`src/rtl/cabac_bin_sched.sv`:
```
// ---------------------------------------------------------------------------
// cabac_bin_sched
//
// Purpose:
//   Sequencer and arbiter placed in front of the context-coded bin decoder.
//   It owns the arithmetic-decoder state (ivlCurrRange / ivlOffset) and the
//   RBSP bit window that feeds renormalisation. After the bin decoder reports
//   that context init is complete, it loads the initial 9-bit offset from the
//   window. It then grants single-bin decode requests from two syntax parsers
//   in round-robin order.
//
// Ports:
//   clk, rst           clock; synchronous active-high reset
//   i_slice_start      1-cycle pulse that restarts contexts and arithmetic state
//   i_byte/_valid      RBSP byte input, MSB first
//   o_byte_ready       the window can take a full byte (fill <= BUF_W-8)
//   i_req              per-requester decode request, held until granted
//   i_req_cm_idx       {req1 idx, req0 idx} context indices
//   o_grant            one-hot; the request is consumed this cycle
//   o_bin_valid        one-hot, one cycle after the grant; o_bin is valid
//   o_bin              decoded bin value
//   o_dec_rst          reset to the bin decoder (restarts context init)
//   i_init_done        bin decoder context init complete
//   o_dec_en/o_valid   decode strobe to the bin decoder (identical)
//   o_cm_idx           context index to the bin decoder
//   o_rbsp_win         top 8 bits of the window
//   o_ivlCurrRange     current range to the bin decoder
//   o_ivlOffset        current offset to the bin decoder
//   i_binVal           bin result from the decoder (same cycle as the strobe)
//   i_output_len       bits consumed by renormalisation
//   i_ivlCurrRange     updated range from the bin decoder
//   i_ivlOffset        updated offset from the bin decoder
// ---------------------------------------------------------------------------
module cabac_bin_sched #(
    parameter int NREQ  = 2,
    parameter int BUF_W = 24
) (
    input  logic              clk,
    input  logic              rst,
    input  logic              i_slice_start,
    input  logic [7:0]        i_byte,
    input  logic              i_byte_valid,
    output logic              o_byte_ready,
    input  logic [NREQ-1:0]   i_req,
    input  logic [NREQ*3-1:0] i_req_cm_idx,
    output logic [NREQ-1:0]   o_grant,
    output logic [NREQ-1:0]   o_bin_valid,
    output logic              o_bin,
    output logic              o_dec_rst,
    input  logic              i_init_done,
    output logic              o_dec_en,
    output logic              o_valid,
    output logic [2:0]        o_cm_idx,
    output logic [7:0]        o_rbsp_win,
    output logic [8:0]        o_ivlCurrRange,
    output logic [8:0]        o_ivlOffset,
    input  logic              i_binVal,
    input  logic [2:0]        i_output_len,
    input  logic [8:0]        i_ivlCurrRange,
    input  logic [8:0]        i_ivlOffset
);

    localparam int FW = $clog2(BUF_W + 1);

    typedef enum logic [1:0] {
        RST_DEC   = 2'd0,
        WAIT_INIT = 2'd1,
        LOAD      = 2'd2,
        READY     = 2'd3
    } state_t;

    state_t            state_reg, state_next;
    logic [BUF_W-1:0]  window_reg, window_next;
    logic [FW-1:0]     fill_reg, fill_next;
    logic [8:0]        range_reg;
    logic [8:0]        offset_reg;
    logic              bin_reg;
    logic [NREQ-1:0]   bin_valid_reg;
    logic              last_reg;

    logic              issue;
    logic              load_fire;
    logic              winner;
    logic              byte_acc;
    logic [FW-1:0]     consume;
    logic [FW-1:0]     fill_shift;
    logic [BUF_W-1:0]  window_shift;
    logic [NREQ-1:0]   grant;
    logic [2:0]        req_idx [NREQ];

    // Per-requester context index slices and one-hot grant decode.
    for (genvar gi = 0; gi < NREQ; gi++) begin : g_req
        assign req_idx[gi] = i_req_cm_idx[gi*3 +: 3];
        assign grant[gi]   = issue && (winner == 1'(gi));
    end

    // Round-robin: when both requesters ask, the one not served last wins.
    always_comb begin
        winner = 1'b0;
        if (i_req[0] && i_req[1]) begin
            winner = ~last_reg;
        end else if (i_req[1]) begin
            winner = 1'b1;
        end
    end

    // Next-state logic. A slice start overrides everything, including any
    // grant that would otherwise happen in the same cycle.
    always_comb begin
        state_next = state_reg;
        issue      = 1'b0;
        load_fire  = 1'b0;
        case (state_reg)
            RST_DEC: begin
                state_next = WAIT_INIT;
            end
            WAIT_INIT: begin
                if (i_init_done) begin
                    state_next = LOAD;
                end
            end
            LOAD: begin
                if (fill_reg >= FW'(9)) begin
                    load_fire  = 1'b1;
                    state_next = READY;
                end
            end
            READY: begin
                // Only decode with a full 8-bit window available.
                if ((|i_req) && (fill_reg >= FW'(8))) begin
                    issue = 1'b1;
                end
            end
            default: begin
                state_next = RST_DEC;
            end
        endcase
        if (i_slice_start) begin
            state_next = RST_DEC;
            issue      = 1'b0;
            load_fire  = 1'b0;
        end
    end

    // Window: shift out consumed bits first, then append the new byte right
    // behind the remaining valid bits.
    assign o_byte_ready = (fill_reg <= FW'(BUF_W - 8));
    assign byte_acc     = i_byte_valid && o_byte_ready;

    always_comb begin
        consume = '0;
        if (issue) begin
            consume = FW'(i_output_len);
        end else if (load_fire) begin
            consume = FW'(9);
        end
        fill_shift   = fill_reg - consume;
        window_shift = window_reg << consume;
        window_next  = window_shift;
        fill_next    = fill_shift;
        if (byte_acc) begin
            window_next = window_shift | ({i_byte, {(BUF_W-8){1'b0}}} >> fill_shift);
            fill_next   = fill_shift + FW'(8);
        end
    end

    always_ff @(posedge clk) begin
        if (rst) begin
            state_reg     <= RST_DEC;
            window_reg    <= '0;
            fill_reg      <= '0;
            range_reg     <= 9'd510;
            offset_reg    <= '0;
            bin_reg       <= 1'b0;
            bin_valid_reg <= '0;
            last_reg      <= 1'b1;
        end else begin
            state_reg     <= state_next;
            window_reg    <= window_next;
            fill_reg      <= fill_next;
            bin_valid_reg <= grant;
            if (i_slice_start) begin
                range_reg  <= 9'd510;
                offset_reg <= '0;
            end else if (load_fire) begin
                range_reg  <= 9'd510;
                offset_reg <= window_reg[BUF_W-1 -: 9];
            end else if (issue) begin
                range_reg  <= i_ivlCurrRange;
                offset_reg <= i_ivlOffset;
                bin_reg    <= i_binVal;
                last_reg   <= winner;
            end
        end
    end

    assign o_grant        = grant;
    assign o_bin_valid    = bin_valid_reg;
    assign o_bin          = bin_reg;
    assign o_dec_rst      = (state_reg == RST_DEC);
    assign o_dec_en       = issue;
    assign o_valid        = issue;
    assign o_cm_idx       = issue ? req_idx[winner] : 3'd0;
    assign o_rbsp_win     = window_reg[BUF_W-1 -: 8];
    assign o_ivlCurrRange = range_reg;
    assign o_ivlOffset    = offset_reg;

endmodule

```
`config.mk`:
```
export PLATFORM = ihp-sg13g2
export DESIGN_NAME = cabac_bin_sched
export DESIGN_NICKNAME = d
export VERILOG_FILES = /design/src/rtl/cabac_bin_sched.sv
export SDC_FILE = /design/constraint.sdc
export NUM_CORES = 1
export LEC_CHECK = 0
export ABC_AREA = 1
export BUFFER_PORTS_ARGS = -buffer_cell sg13g2_buf_2
export CAP_MARGIN = 20
export CORE_MARGIN = 20
export CORE_UTILIZATION = 35
export DETAILED_ROUTE_END_ITERATION = 8
export SLEW_MARGIN = 40
export SYNTH_ARGS = -nofsm -noshare
export SYNTH_HDL_FRONTEND = slang
export SYNTH_SLANG_ARGS = --single-unit
```
`constraint.sdc`:
```
create_clock -name clk -period 1.49 [get_ports clk]
set_input_delay 0.149 -clock clk [delete_from_list [all_inputs] [get_ports clk]]
set_output_delay 0.149 -clock clk [all_outputs]
set_load 0.02 [all_outputs]
```
==> results of run 1 <==
==> placed cells by master (no fill, tap or decap) <==
master and instances:
a21o_1 1, a21oi_1 43, a21oi_2 26, a221oi_1 9, and2_1 1, and3_1 3
buf_1 119, buf_16 1, buf_2 114, buf_4 4, buf_8 22, dfrbpq_1 49
dfrbpq_2 4, inv_1 55, inv_2 5, inv_4 4, mux2_1 6, nand2_1 103
nand2_2 44, nand2b_1 14, nand3_1 48, nand3b_1 2, nand4_1 1, nor2_1 36
nor2_2 19, nor2b_1 4, nor2b_2 2, nor3_1 5, nor3_2 1, o21ai_1 67
tiehi 53, xnor2_1 4
==> cell families after synthesis <==
group / share of synthesized area [%]
flip-flops: 36.2
other: 0.101
XOR/XNOR: 0.810
buffers and inverters: 10.3
multiplexers: 1.52
AO/OA/AOI/OAI: 19.3
AND/OR/NAND/NOR: 31.7
==> final cells by class <==
class                           instances  area [sq um]  share of cell area (%)
Clock buffer                           12           234                    2.33
Inverter                               61           363                    3.62
Clock inverter                          3          16.3                   0.163
Sequential cell                        53          2600                    25.9
Multi-Input combinational cell        439          4150                    41.3
Timing Repair Buffer                  248          2290                    22.8
Tie cell                               53           385                    3.83
==> stage by stage <==
stage          setup TNS, ns  cell area, sq um  hold slack, ns  util [%]  cells
2_1_floorplan         -0.894              7650           0.259         -    650
3_3_place_gp           -3.82              8910           0.277      44.7    805
3_5_place_dp           -5.62              8910           0.285      44.7    805
4_1_cts                -3.39              9670           0.135      48.5    853
5_1_grt                -8.93             10000           0.143      50.3    869
6_report               -5.42             10000           0.149      50.3    869
==> timing repair <==
item / CTS / global route
endpoints found under the hold margin: 0 / 0
pin swaps: 41 / 52
setup endpoints to repair: 26 / 44
setup buffers: 34 / 18
resized for setup: 65 / 43
==> power by group <==
group	internal, mW	switching (mW)	total (mW)
clock network	0.474	0.372	0.846
registers	1.95	0.0224	1.97
logic	0.200	0.263	0.464
total	2.63	0.657	3.28
==> critical path, cell delays in order, from the launching register on <==
cell      delay (ns)
dfrbpq_1        0.19
nor2_2          0.07
nand3_1         0.10
nand4_1         0.08
buf_2           0.10
buf_2           0.08
nand3_1         0.13
nand2_2         0.12
buf_1           0.11
o21ai_1         0.12
nand2_2         0.06
nand2_2         0.07
o21ai_1         0.10
buf_2           0.11
nand3_1         0.10
a21oi_2         0.08
==> worst max path at each step <==
stage / slack, ns / to / startpoint / depth (start not counted)
after CTS: -0.18 / window_reg[1]$_SDFF_PP0_ / fill_reg[4]$_SDFF_PP0_ / 19
after detailed placement: -0.28 / window_reg[2]$_SDFF_PP0_ / state_reg[1]$_SDFFE_PP0P_ / 15
after floorplan: -0.08 / window_reg[3]$_SDFF_PP0_ / fill_reg[4]$_SDFF_PP0_ / 16
after global placement: -0.20 / window_reg[9]$_SDFF_PP0_ / i_req[1] / 20
final: -0.27 / window_reg[16]$_SDFF_PP0_ / fill_reg[0]$_SDFF_PP0_ / 15
after global routing: -0.41 / window_reg[1]$_SDFF_PP0_ / fill_reg[0]$_SDFF_PP0_ / 17
==> routing by layer <==
metal	GRT usage (%)	up-vias	part of all wire, %
Metal1	-	2477	-
Metal2	18.5	2025	54
Metal3	11.4	140	42
Metal4	0.524	0	4.4
Metal5	0	-	0
==> results by group, run 1 <==
Worst setup path
  – Crit start category: register
  – Crit. End Element: register
  – CP Max Fanout: 7
  – End of the worst register-to-register path: window_reg[16]$_SDFF_PP0_
  – R2R setup slack: -0.27 ns
  – Req. time, crit path: approximately 1.5 ns
  – Critical setup path kind: reg -> reg
  – R2R cell count: 15
  – Data arrival, critical path: 1.81 ns
  – Reg-to-Reg Start: fill_reg[0]$_SDFF_PP0_

Timing
  – Unrepaired setup endpoints after global routing: yes
  – Fmax: 568 MHz
  – Slew Limit Fails: 0
  – Max-fanout violation count: 0
  – Worst-Margin Slew: 0.208 ns
  – Final Cycle Share: 118%
  – Clock Skew: 0.00753 ns
  – Minimum clock period: 1.76 ns
  – Final hold violations: 0
  – Final setup fails: 26
  – Setup ws final: -0.271 ns
  – Worst slew margin: ~90%

GRT
  – Largest net degree at the start of global routing: 9
  – Global Route Usage Sum: under 10%
  – Vias in the first global route: 4626
  – First-pass GRT wire length: 28.8 mm
  – GR Overflow Total: 0
  – Number of antenna violations at the first check in global routing: 0

Die
  – N_taps: 0
  – DIE HEIGHT: 183 um
  – IO Count: 81
  – Initial cell density of the core: a little over a third
  – Chip width: 183 um
  – Core Area: between 0.015 and 0.02 sq mm
  – Die ar.: 0.0335 sq mm
  – Cell Rows: 37

Status
  – Failing checks: negative setup slack
  – Status: finished with violations

Flow run
  – Max_cap viols: 0

Hold path
  – Hold depth: 3
  – Hold crit path type: in -> reg
  – Hold path start: i_ivlCurrRange[0]
  – Hold worst-path end: o_ivlCurrRange[0]$_SDFFE_PP0P_

Synthesis
  – Top post-synthesis cells by area: dfrbpq_1 (36%), nand2_1 (14%), a21oi_1 (8.6%)
  – Sequential element share of the synthesized area: 36.2%
  – Seq cells post-synth: 53
  – Top_reg_cell synth: dfrbpq_1
  – Most common cell in the synthesized netlist: nand2_1
  – Mapped Cells: between 500 and 600
  – Post-synth top area share: 36.2%
  – Commonest cells in the netlist: nand2_1 (137), a21oi_1 (68), o21ai_1 (67)
  – Distinct cells, synth: 29
  – Avg Cell Area, Syn: 12.0 sq um
  – Synth Cell Area: 0.00717 sq mm
  – Syn. warnings: 1
  – Top cell type by total area after synthesis: dfrbpq_1

Finish
  – Antenna cells: 0
  – Nets: just over 900
  – Share of cells above drive strength 1: between 20% and 30%
  – Largest register FFs: 24
  – P&R area growth vs syn: 40.1%
  – Filler cells: 1223

Drt
  – Routed len/inst: ~22 um
  – DRT antenna net count: 0
  – DRT Wirelength: 18.9 mm
  – DR vias/cell: approximately 5.3
  – Routed via count: 4642
  – DRC violations left: 0
  – WL Metal2: 10.1 mm
  – Metal3 Routed Length: ~8 mm
  – DR iter-0 viols: 231
  – DR WL Metal4: 830 um
  – Pre-antenna DRT Iters: 4

Place
  – Routability cong.: around 0.57
  – Hpwl dp: 15.0 mm
  – Post-Place Setup Slack: -0.279 ns
  – PortBufs: 80

Clock tree
  – Clock root buffer: buf_8
  – Clk pin slew, worst setup/hold paths: 0.04 ns
  – H-tree levels: 3
  – CTS Hold Bufs: 0
  – CTS tree: built
  – CTS Buf Count: 9
  – Worst-Skew Late Latency: 0.18 ns
  – Clock sink count: 53
  – Worst-case clock buffer depth: 2

Pwr
  – VDD IR max: 0.00836 V
  – Pwr Total: 3.28 mW
  – Pwr dens: 327 mW/mm^2
  – Static Leakage: between 600 and 700 nW
No activity file was read; power rests on OpenSTA's default activity.
==> run 2: changes to the inputs <==
--- a/config.mk
+++ b/config.mk
@@ -5,7 +5,6 @@
 export SDC_FILE = /design/constraint.sdc
 export NUM_CORES = 1
 export LEC_CHECK = 0
-export ABC_AREA = 1
 export BUFFER_PORTS_ARGS = -buffer_cell sg13g2_buf_2
 export CAP_MARGIN = 20
 export CORE_MARGIN = 20
==> results by group, run 2 <==
Finish
  – Share of cells above drive strength 1: 30.8% (+2.5 points)
  – Most frequent cells in the layout: buf_1 (140), buf_2 (109), tiehi (53)
  – Largest register FFs: 24 (unchanged)
  – Design area: 0.0117 sq mm (+16%)
  – Antenna cells: 0 (unchanged)
  – Utilization after layout: 52.5% (+2.2 points)
  – P&R area growth vs syn: 46.2%
  – Nets: 883 (-2.8%)
  – Commonest non-fill, non-tap cell in the layout: buf_1

Place
  – Hpwl dp: 16.7 mm (+11%)
  – Routability cong.: 0.524 (-7.5%)
  – Post-DP Area: 0.0101 sq mm (+14%)
  – PortBufs: 80 (unchanged)

Clock tree
  – Worst-Skew Late Latency: 0.18 ns (about the same)
  – CTS Hold Bufs: 0 (unchanged)
  – CTS Buf Count: 9 (unchanged)
  – Clock root buffer: buf_8
  – Worst-case clock buffer depth: 2 (unchanged)
  – Clk pin slew, worst setup/hold paths: 0.04 ns (about the same)
  – Clock sink count: 53 (unchanged)
  – CTS tree: built
  – H-tree levels: 3 (unchanged)

GRT
  – Number of antenna violations at the first check in global routing: 0 (unchanged)
  – Global Route Usage Sum: 7.72% (+0.33 points)
  – GR Overflow Total: 0 (unchanged)
  – Largest net degree at the start of global routing: 9 (unchanged)
  – Vias in the first global route: 4886 (+5.6%)
  – First-pass GRT wire length: 32.6 mm (+13%)

Timing
  – Setup ws final: -0.301 ns (-0.0303 ns)
  – Slew Limit Fails: 0 (unchanged)
  – Final hold violations: 0 (unchanged)
  – Worst-Margin Slew: 0.246 ns (+0.0378 ns)
  – Clock Skew: 0.00980 ns (+0.00227 ns)
  – Unrepaired setup endpoints after global routing: yes
  – Worst slew margin: 90.2% (-1.5 points)
  – Minimum clock period: 1.79 ns (+0.0303 ns)
  – Final Cycle Share: 120% (+2.0 points)
  – Worst Hold Margin: 0.145 ns (-0.00344 ns)
  – Final setup fails: 41 (+58%)
  – Fmax: 558 MHz (-1.7%)
  – Max-fanout violation count: 0 (unchanged)

Worst setup path
  – Crit start category: register
  – Crit path launch: state_reg[1]$_SDFFE_PP0P_
  – Reg-to-Reg Start: state_reg[1]$_SDFFE_PP0P_
  – R2R setup slack: -0.30 ns (-0.03 ns)
  – R2R cell count: 13 (-2)
  – Worst setup path endpoint: window_reg[4]$_SDFF_PP0_
  – Critical setup path kind: reg -> reg
  – Data arrival, critical path: 1.86 ns (+0.05 ns)
  – End of the worst register-to-register path: window_reg[4]$_SDFF_PP0_
  – Req. time, crit path: 1.55 ns (about the same)
  – Crit. End Element: register
  – CP Max Fanout: 4 (-3)

Synthesis
  – Avg Cell Area, Syn: 14.7 sq um (+23%)
  – Distinct cells, synth: 40 (+38%)
  – Most common cell in the synthesized netlist: nand2_1
  – Top cell type by total area after synthesis: dfrbpq_1
  – Post-synth top area share: 32.6% (-3.7 points)
  – Syn. warnings: 1 (unchanged)
  – Sequential element share of the synthesized area: 32.6% (-3.7 points)
  – Seq cells post-synth: 53 (unchanged)
  – Top post-synthesis cells by area: dfrbpq_1 (33%), mux4_1 (9.6%), nand2_1 (7.0%)
  – Commonest cells in the netlist: nand2_1 (77), dfrbpq_1 (53), nor2_1 (51)
  – Synth Cell Area: 0.00798 sq mm (+11%)
  – Mapped Cells: 543 (-9.2%)
  – Top_reg_cell synth: dfrbpq_1

Die
  – Die ar.: 0.0365 sq mm (+8.8%)
  – DIE HEIGHT: 191 um (+4.3%)
  – Chip width: 191 um (+4.3%)
  – IO Count: 81 (unchanged)
  – N_taps: 0 (unchanged)
  – Initial cell density of the core: 35.9% (-0.048 points)
  – Cell Rows: 39 (+5.4%)
  – Core Area: 0.0222 sq mm (+11%)

Drt
  – DRT antenna net count: 0 (unchanged)
  – DR vias/cell: 6.02 (+13%)
  – Routed via count: 5087 (+9.6%)
  – Pre-antenna DRT Iters: 4 (unchanged)
  – Routed len/inst: 25.9 um (+19%)
  – DR iter-0 viols: 423 (+83%)
  – DRC violations left: 0 (unchanged)
  – DRT Wirelength: 21.9 mm (+16%)

Pwr
  – Pwr Total: 3.32 mW (+1.1%)
  – Pwr dens: 284 mW/mm^2 (-13%)
  – Static Leakage: 742 nW (+11%)
  – VDD IR max: 0.00782 V (-6.4%)

Status
  – Failing checks: negative setup slack
  – Status: finished with violations

Hold path
  – Hold depth: 3 (unchanged)
  – Hold crit path type: in -> reg

Flow run
  – Max_cap viols: 0 (unchanged)
[run 2: how the worst min path moves through the flow]
stage                       startpoint            endpoint  slack [ns]
floorplan                     i_binVal  o_bin$_SDFFE_PP0P_        0.25
global placement    o_bin$_SDFFE_PP0P_  o_bin$_SDFFE_PP0P_        0.29
detailed placement  o_bin$_SDFFE_PP0P_  o_bin$_SDFFE_PP0P_        0.30
CTS                           i_binVal  o_bin$_SDFFE_PP0P_        0.13
global route                  i_binVal  o_bin$_SDFFE_PP0P_        0.13
finish                        i_binVal  o_bin$_SDFFE_PP0P_        0.15
[run 2: layer usage]
layer	GRT usage, %	vias to the layer above	wire length [um]
Metal5	0	-	0
Metal4	0.766	0	1400
Metal3	11.3	210	9210
Metal2	19.9	2326	11300
Metal1	-	2551	-
[run 2: kinds of logic (layout without fill, tap and decap cells)]
kind of cell	Yosys count	count (layout)	share of synthesized area, %
and+or+nand+nor	261	261	28.9
other	1	53	0.0910
muxes	51	51	16.7
AOI/OAI and AO/OA	100	100	13.4
buffers and inverters	71	321	7.35
DFF	53	53	32.6
xor gates and xnor gates	6	6	1.09
[run 2: critical path: stages, from the launching register on]
cell and delay [ns]:
dfrbpq_2 0.19, nand2b_1 0.08, buf_2 0.11, buf_8 0.08, or4_1 0.25, buf_2 0.11, nor2_2 0.12, buf_2 0.11
nor4_2 0.04, o21ai_1 0.14, nand3_1 0.13, buf_4 0.11, a221oi_1 0.15, nor3_2 0.06
[run 2: power by group]
part           internal (mW)  switching [mW]
Clock                  0.482           0.394
Combinational          0.219           0.247
Sequential              1.94          0.0344
[run 2: repair_timing]
item | in CTS | in global routing
setup endpoints to repair | 44 | 47
gates resized for setup | 51 | 94
setup buffers | 28 | 25
endpoints found under the hold margin | 0 | 0
pin swaps | 32 | 33
[run 2: per-stage QoR]
stage | setup slack [ns] | instances | TNS, ns
6_report | -0.301 | 845 | -6.57
5_1_grt | -0.408 | 845 | -12.33
4_1_cts | -0.215 | 822 | -4.47
3_5_place_dp | -0.352 | 780 | -7.46
3_3_place_gp | -0.265 | 780 | -5.58
2_1_floorplan | -0.161 | 595 | -1.75
[run 2: layout make-up]
class                      instances  area (sq um)
clock buffer                      13           241
clock inverter                     3          16.3
fill                            1267         10600
inverter                          17           102
multi-input combinational        418          5140
sequential                        53          2600
tie                               53           385
timing repair buffer             288          3180
==> run 3: changes to the inputs <==
--- a/config.mk
+++ b/config.mk
@@ -7,9 +7,12 @@
 export LEC_CHECK = 0
 export BUFFER_PORTS_ARGS = -buffer_cell sg13g2_buf_2
 export CAP_MARGIN = 20
+export CELL_PAD_IN_SITES_DETAIL_PLACEMENT = 1
+export CELL_PAD_IN_SITES_GLOBAL_PLACEMENT = 1
 export CORE_MARGIN = 20
 export CORE_UTILIZATION = 35
 export DETAILED_ROUTE_END_ITERATION = 8
+export PLACE_DENSITY_LB_ADDON = 0.1
 export SLEW_MARGIN = 40
 export SYNTH_ARGS = -nofsm -noshare
 export SYNTH_HDL_FRONTEND = slang
==> results by group, run 3 (same netlist as run 2, synthesis figures left out) <==
Clock tree
  – CTS tree: built
  – Clk pin slew, worst setup/hold paths: 0.04 ns (about the same)
  – H-tree levels: 3 (unchanged)
  – Clock sink count: 53 (unchanged)
  – CTS Hold Bufs: 0 (unchanged)
  – Worst-Skew Late Latency: 0.18 ns (about the same)
  – Worst-case clock buffer depth: 2 (unchanged)
  – Clock root buffer: buf_8
  – CTS Buf Count: 9 (unchanged)

Place
  – Routability cong.: 0.550 (+5.0%)
  – PortBufs: 80 (unchanged)
  – Hpwl dp: 18.9 mm (+14%)
  – Post-Place Setup Slack: -0.360 ns (-0.00779 ns)
  – Post-DP Area: 0.0100 sq mm (-1.1%)

Pwr
  – Net Sw Frac: 20.2% (-0.13 points)
  – Combinational share of power: 14.0% (about the same)
  – Sequential share of power: 59.8% (+0.2 points)
  – Pwr Total: 3.31 mW (-0.18%)
  – Pwr dens: 286 mW/mm^2 (+0.69%)
  – Internal power: 2.64 mW (about the same)
  – VDD IR max: 0.00539 V (-31%)
  – Static Leakage: 663 nW (-11%)
  – Clock power share: 26.2% (-0.2 points)
  – Net switching power: 0.669 mW (-0.81%)

Die
  – DIE HEIGHT: 191 um (unchanged)
  – Cell Rows: 39 (unchanged)
  – N_taps: 0 (unchanged)
  – Chip width: 191 um (unchanged)
  – IO Count: 81 (unchanged)
  – Initial cell density of the core: 35.9% (unchanged)
  – Die ar.: 0.0365 sq mm (unchanged)
  – Core Area: 0.0222 sq mm (unchanged)

Timing
  – Minimum clock period: 1.81 ns (+0.0197 ns)
  – Final hold violations: 0 (unchanged)
  – Setup ws final: -0.321 ns (-0.0197 ns)
  – Worst slew margin: 91.1% (+0.97 points)
  – Clock Skew: 0.00700 ns (-0.00279 ns)
  – Slew Limit Fails: 0 (unchanged)
  – Max-fanout violation count: 0 (unchanged)
  – Fmax: 552 MHz (-1.1%)
  – Worst-Margin Slew: 0.222 ns (-0.0242 ns)
  – Final setup fails: 34 (-17%)
  – Final Cycle Share: 122% (+1.3 points)
  – Unrepaired setup endpoints after global routing: yes

Finish
  – Nets: 870 (-1.5%)
  – Filler cells: 1593 (+26%)
  – Largest register FFs: 24 (unchanged)
  – Design area: 0.0116 sq mm (-0.87%)
  – Commonest non-fill, non-tap cell in the layout: buf_1
  – Share of cells above drive strength 1: 31.5% (+0.72 points)
  – P&R area growth vs syn: 45.0%
  – Antenna cells: 0 (unchanged)
  – Utilization after layout: 52.0% (-0.46 points)
  – Most frequent cells in the layout: buf_1 (120), buf_2 (115), tiehi (53)

Worst setup path
  – CP Max Fanout: 6 (+2)
  – Req. time, crit path: 1.54 ns (about the same)
  – Crit start category: register
  – Critical setup path kind: reg -> reg
  – Crit path cell chain: nand2b_1 -> buf_4 -> a221oi_1 -> buf_2 -> buf_1 -> mux2_2 -> nor3_2 -> a221oi_1 -> buf_2 -> mux2_2 -> a221oi_1 -> nor2_1
  – Top cell by count, worst path: a221oi_1
  – CP peak stage delay: 0.21 ns (-0.04 ns)
  – R2R cell count: 12 (-1)
  – Worst path slowest cell: mux2_2
  – Crit. End Element: register
  – Data arrival, critical path: 1.86 ns (about the same)

Drt
  – DR WL Metal4: 1.03 mm (-26%)
  – DRC violations left: 0 (unchanged)
  – DR vias/cell: 5.96 (-0.95%)
  – Routed via count: 4961 (-2.5%)
  – DRT Wirelength: 24.0 mm (+9.5%)
  – DR iter-0 viols: 228 (-46%)
  – Routed len/inst: 28.9 um (+11%)
  – Pre-antenna DRT Iters: 4 (unchanged)
  – DRT antenna net count: 0 (unchanged)
  – Metal3 Routed Length: 10.3 mm (+12%)
  – WL Metal2: 12.6 mm (+11%)

Hold path
  – Hold crit path type: in -> reg
  – Hold depth: 3 (unchanged)

GRT
  – First-pass GRT wire length: 36.1 mm (+11%)
  – Global Route Usage Sum: 8.60% (+0.89 points)
  – Largest net degree at the start of global routing: 9 (unchanged)
  – GR Overflow Total: 0 (unchanged)
  – Vias in the first global route: 5151 (+5.4%)
  – Number of antenna violations at the first check in global routing: 0 (unchanged)

Status
  – Failing checks: negative setup slack
  – Status: finished with violations

Flow run
  – Max_cap viols: 0 (unchanged)
[run 3: cell types whose count changed in the layout (fill, tap and decap cells not counted), moves of 3 or more]
cell and change:
buf_1 -20, buf_2 +6, buf_4 +3, buf_8 -3, nor2_1 +4, nor2_2 -4
[run 3: final timing paths]
check,slack [ns],from,end
worst min-delay path,0.17,i_ivlCurrRange[6],o_ivlCurrRange[6]$_SDFFE_PP1P_
worst min register to register,0.32,o_ivlCurrRange[6]$_SDFFE_PP1P_,o_ivlCurrRange[6]$_SDFFE_PP1P_
worst max register to register,-0.32,state_reg[1]$_SDFFE_PP0P_,window_reg[18]$_SDFF_PP0_
worst max-delay path,-0.32,state_reg[1]$_SDFFE_PP0P_,window_reg[18]$_SDFF_PP0_
[run 3: through the flow]
step | TNS (ns) | instances | hold slack [ns]
after global placement | -6.21 | 771 | 0.300
after CTS | -5.01 | 811 | 0.149
after detailed placement | -8.10 | 771 | 0.306
final | -6.73 | 832 | 0.167
after global routing | -11.27 | 832 | 0.158
after floorplan | -1.75 | 595 | 0.255
[run 3: metal layers]
layer / global-route usage, % / share of wire, %
Metal5: 0 / 0.25
Metal4: 0.0742 / 4.3
Metal3: 13.1 / 43
Metal2: 22.4 / 52
[run 3: power groups by stage]
stage               clock, mW  combinational (mW)  sequential (mW)
finish                  0.866               0.465             1.98
global route            0.950               0.507             1.98
CTS                     0.891               0.440             1.98
detailed placement          0               0.416             2.00
global placement            0               0.411             1.99
floorplan                   0               0.249             1.98
[run 3: cell type report]
class | instances | area [sq um] | area share, %
Timing Repair Buffer | 275 | 3100 | 26.8
Tie cell | 53 | 385 | 3.33
Multi-Input combinational cell | 418 | 5110 | 44.2
Clock buffer | 13 | 241 | 2.09
Sequential cell | 53 | 2600 | 22.5
Inverter | 17 | 109 | 0.941
Clock inverter | 3 | 16.3 | 0.141
[run 3: critical path: cells and delay by family (launching register included)]
family          cells  cell delay [ns]
compound gates      3             0.34
buf+inv             4             0.48
flops               1             0.19
mux                 2             0.38
simple gates        3             0.29
[run 3: what timing repair did]
item,CTS,global route
gates resized for setup,56,92
setup endpoints to repair,50,43
endpoints found under the hold margin,0,0
pin swaps,31,31
setup buffers,28,24
gates cloned,0,0
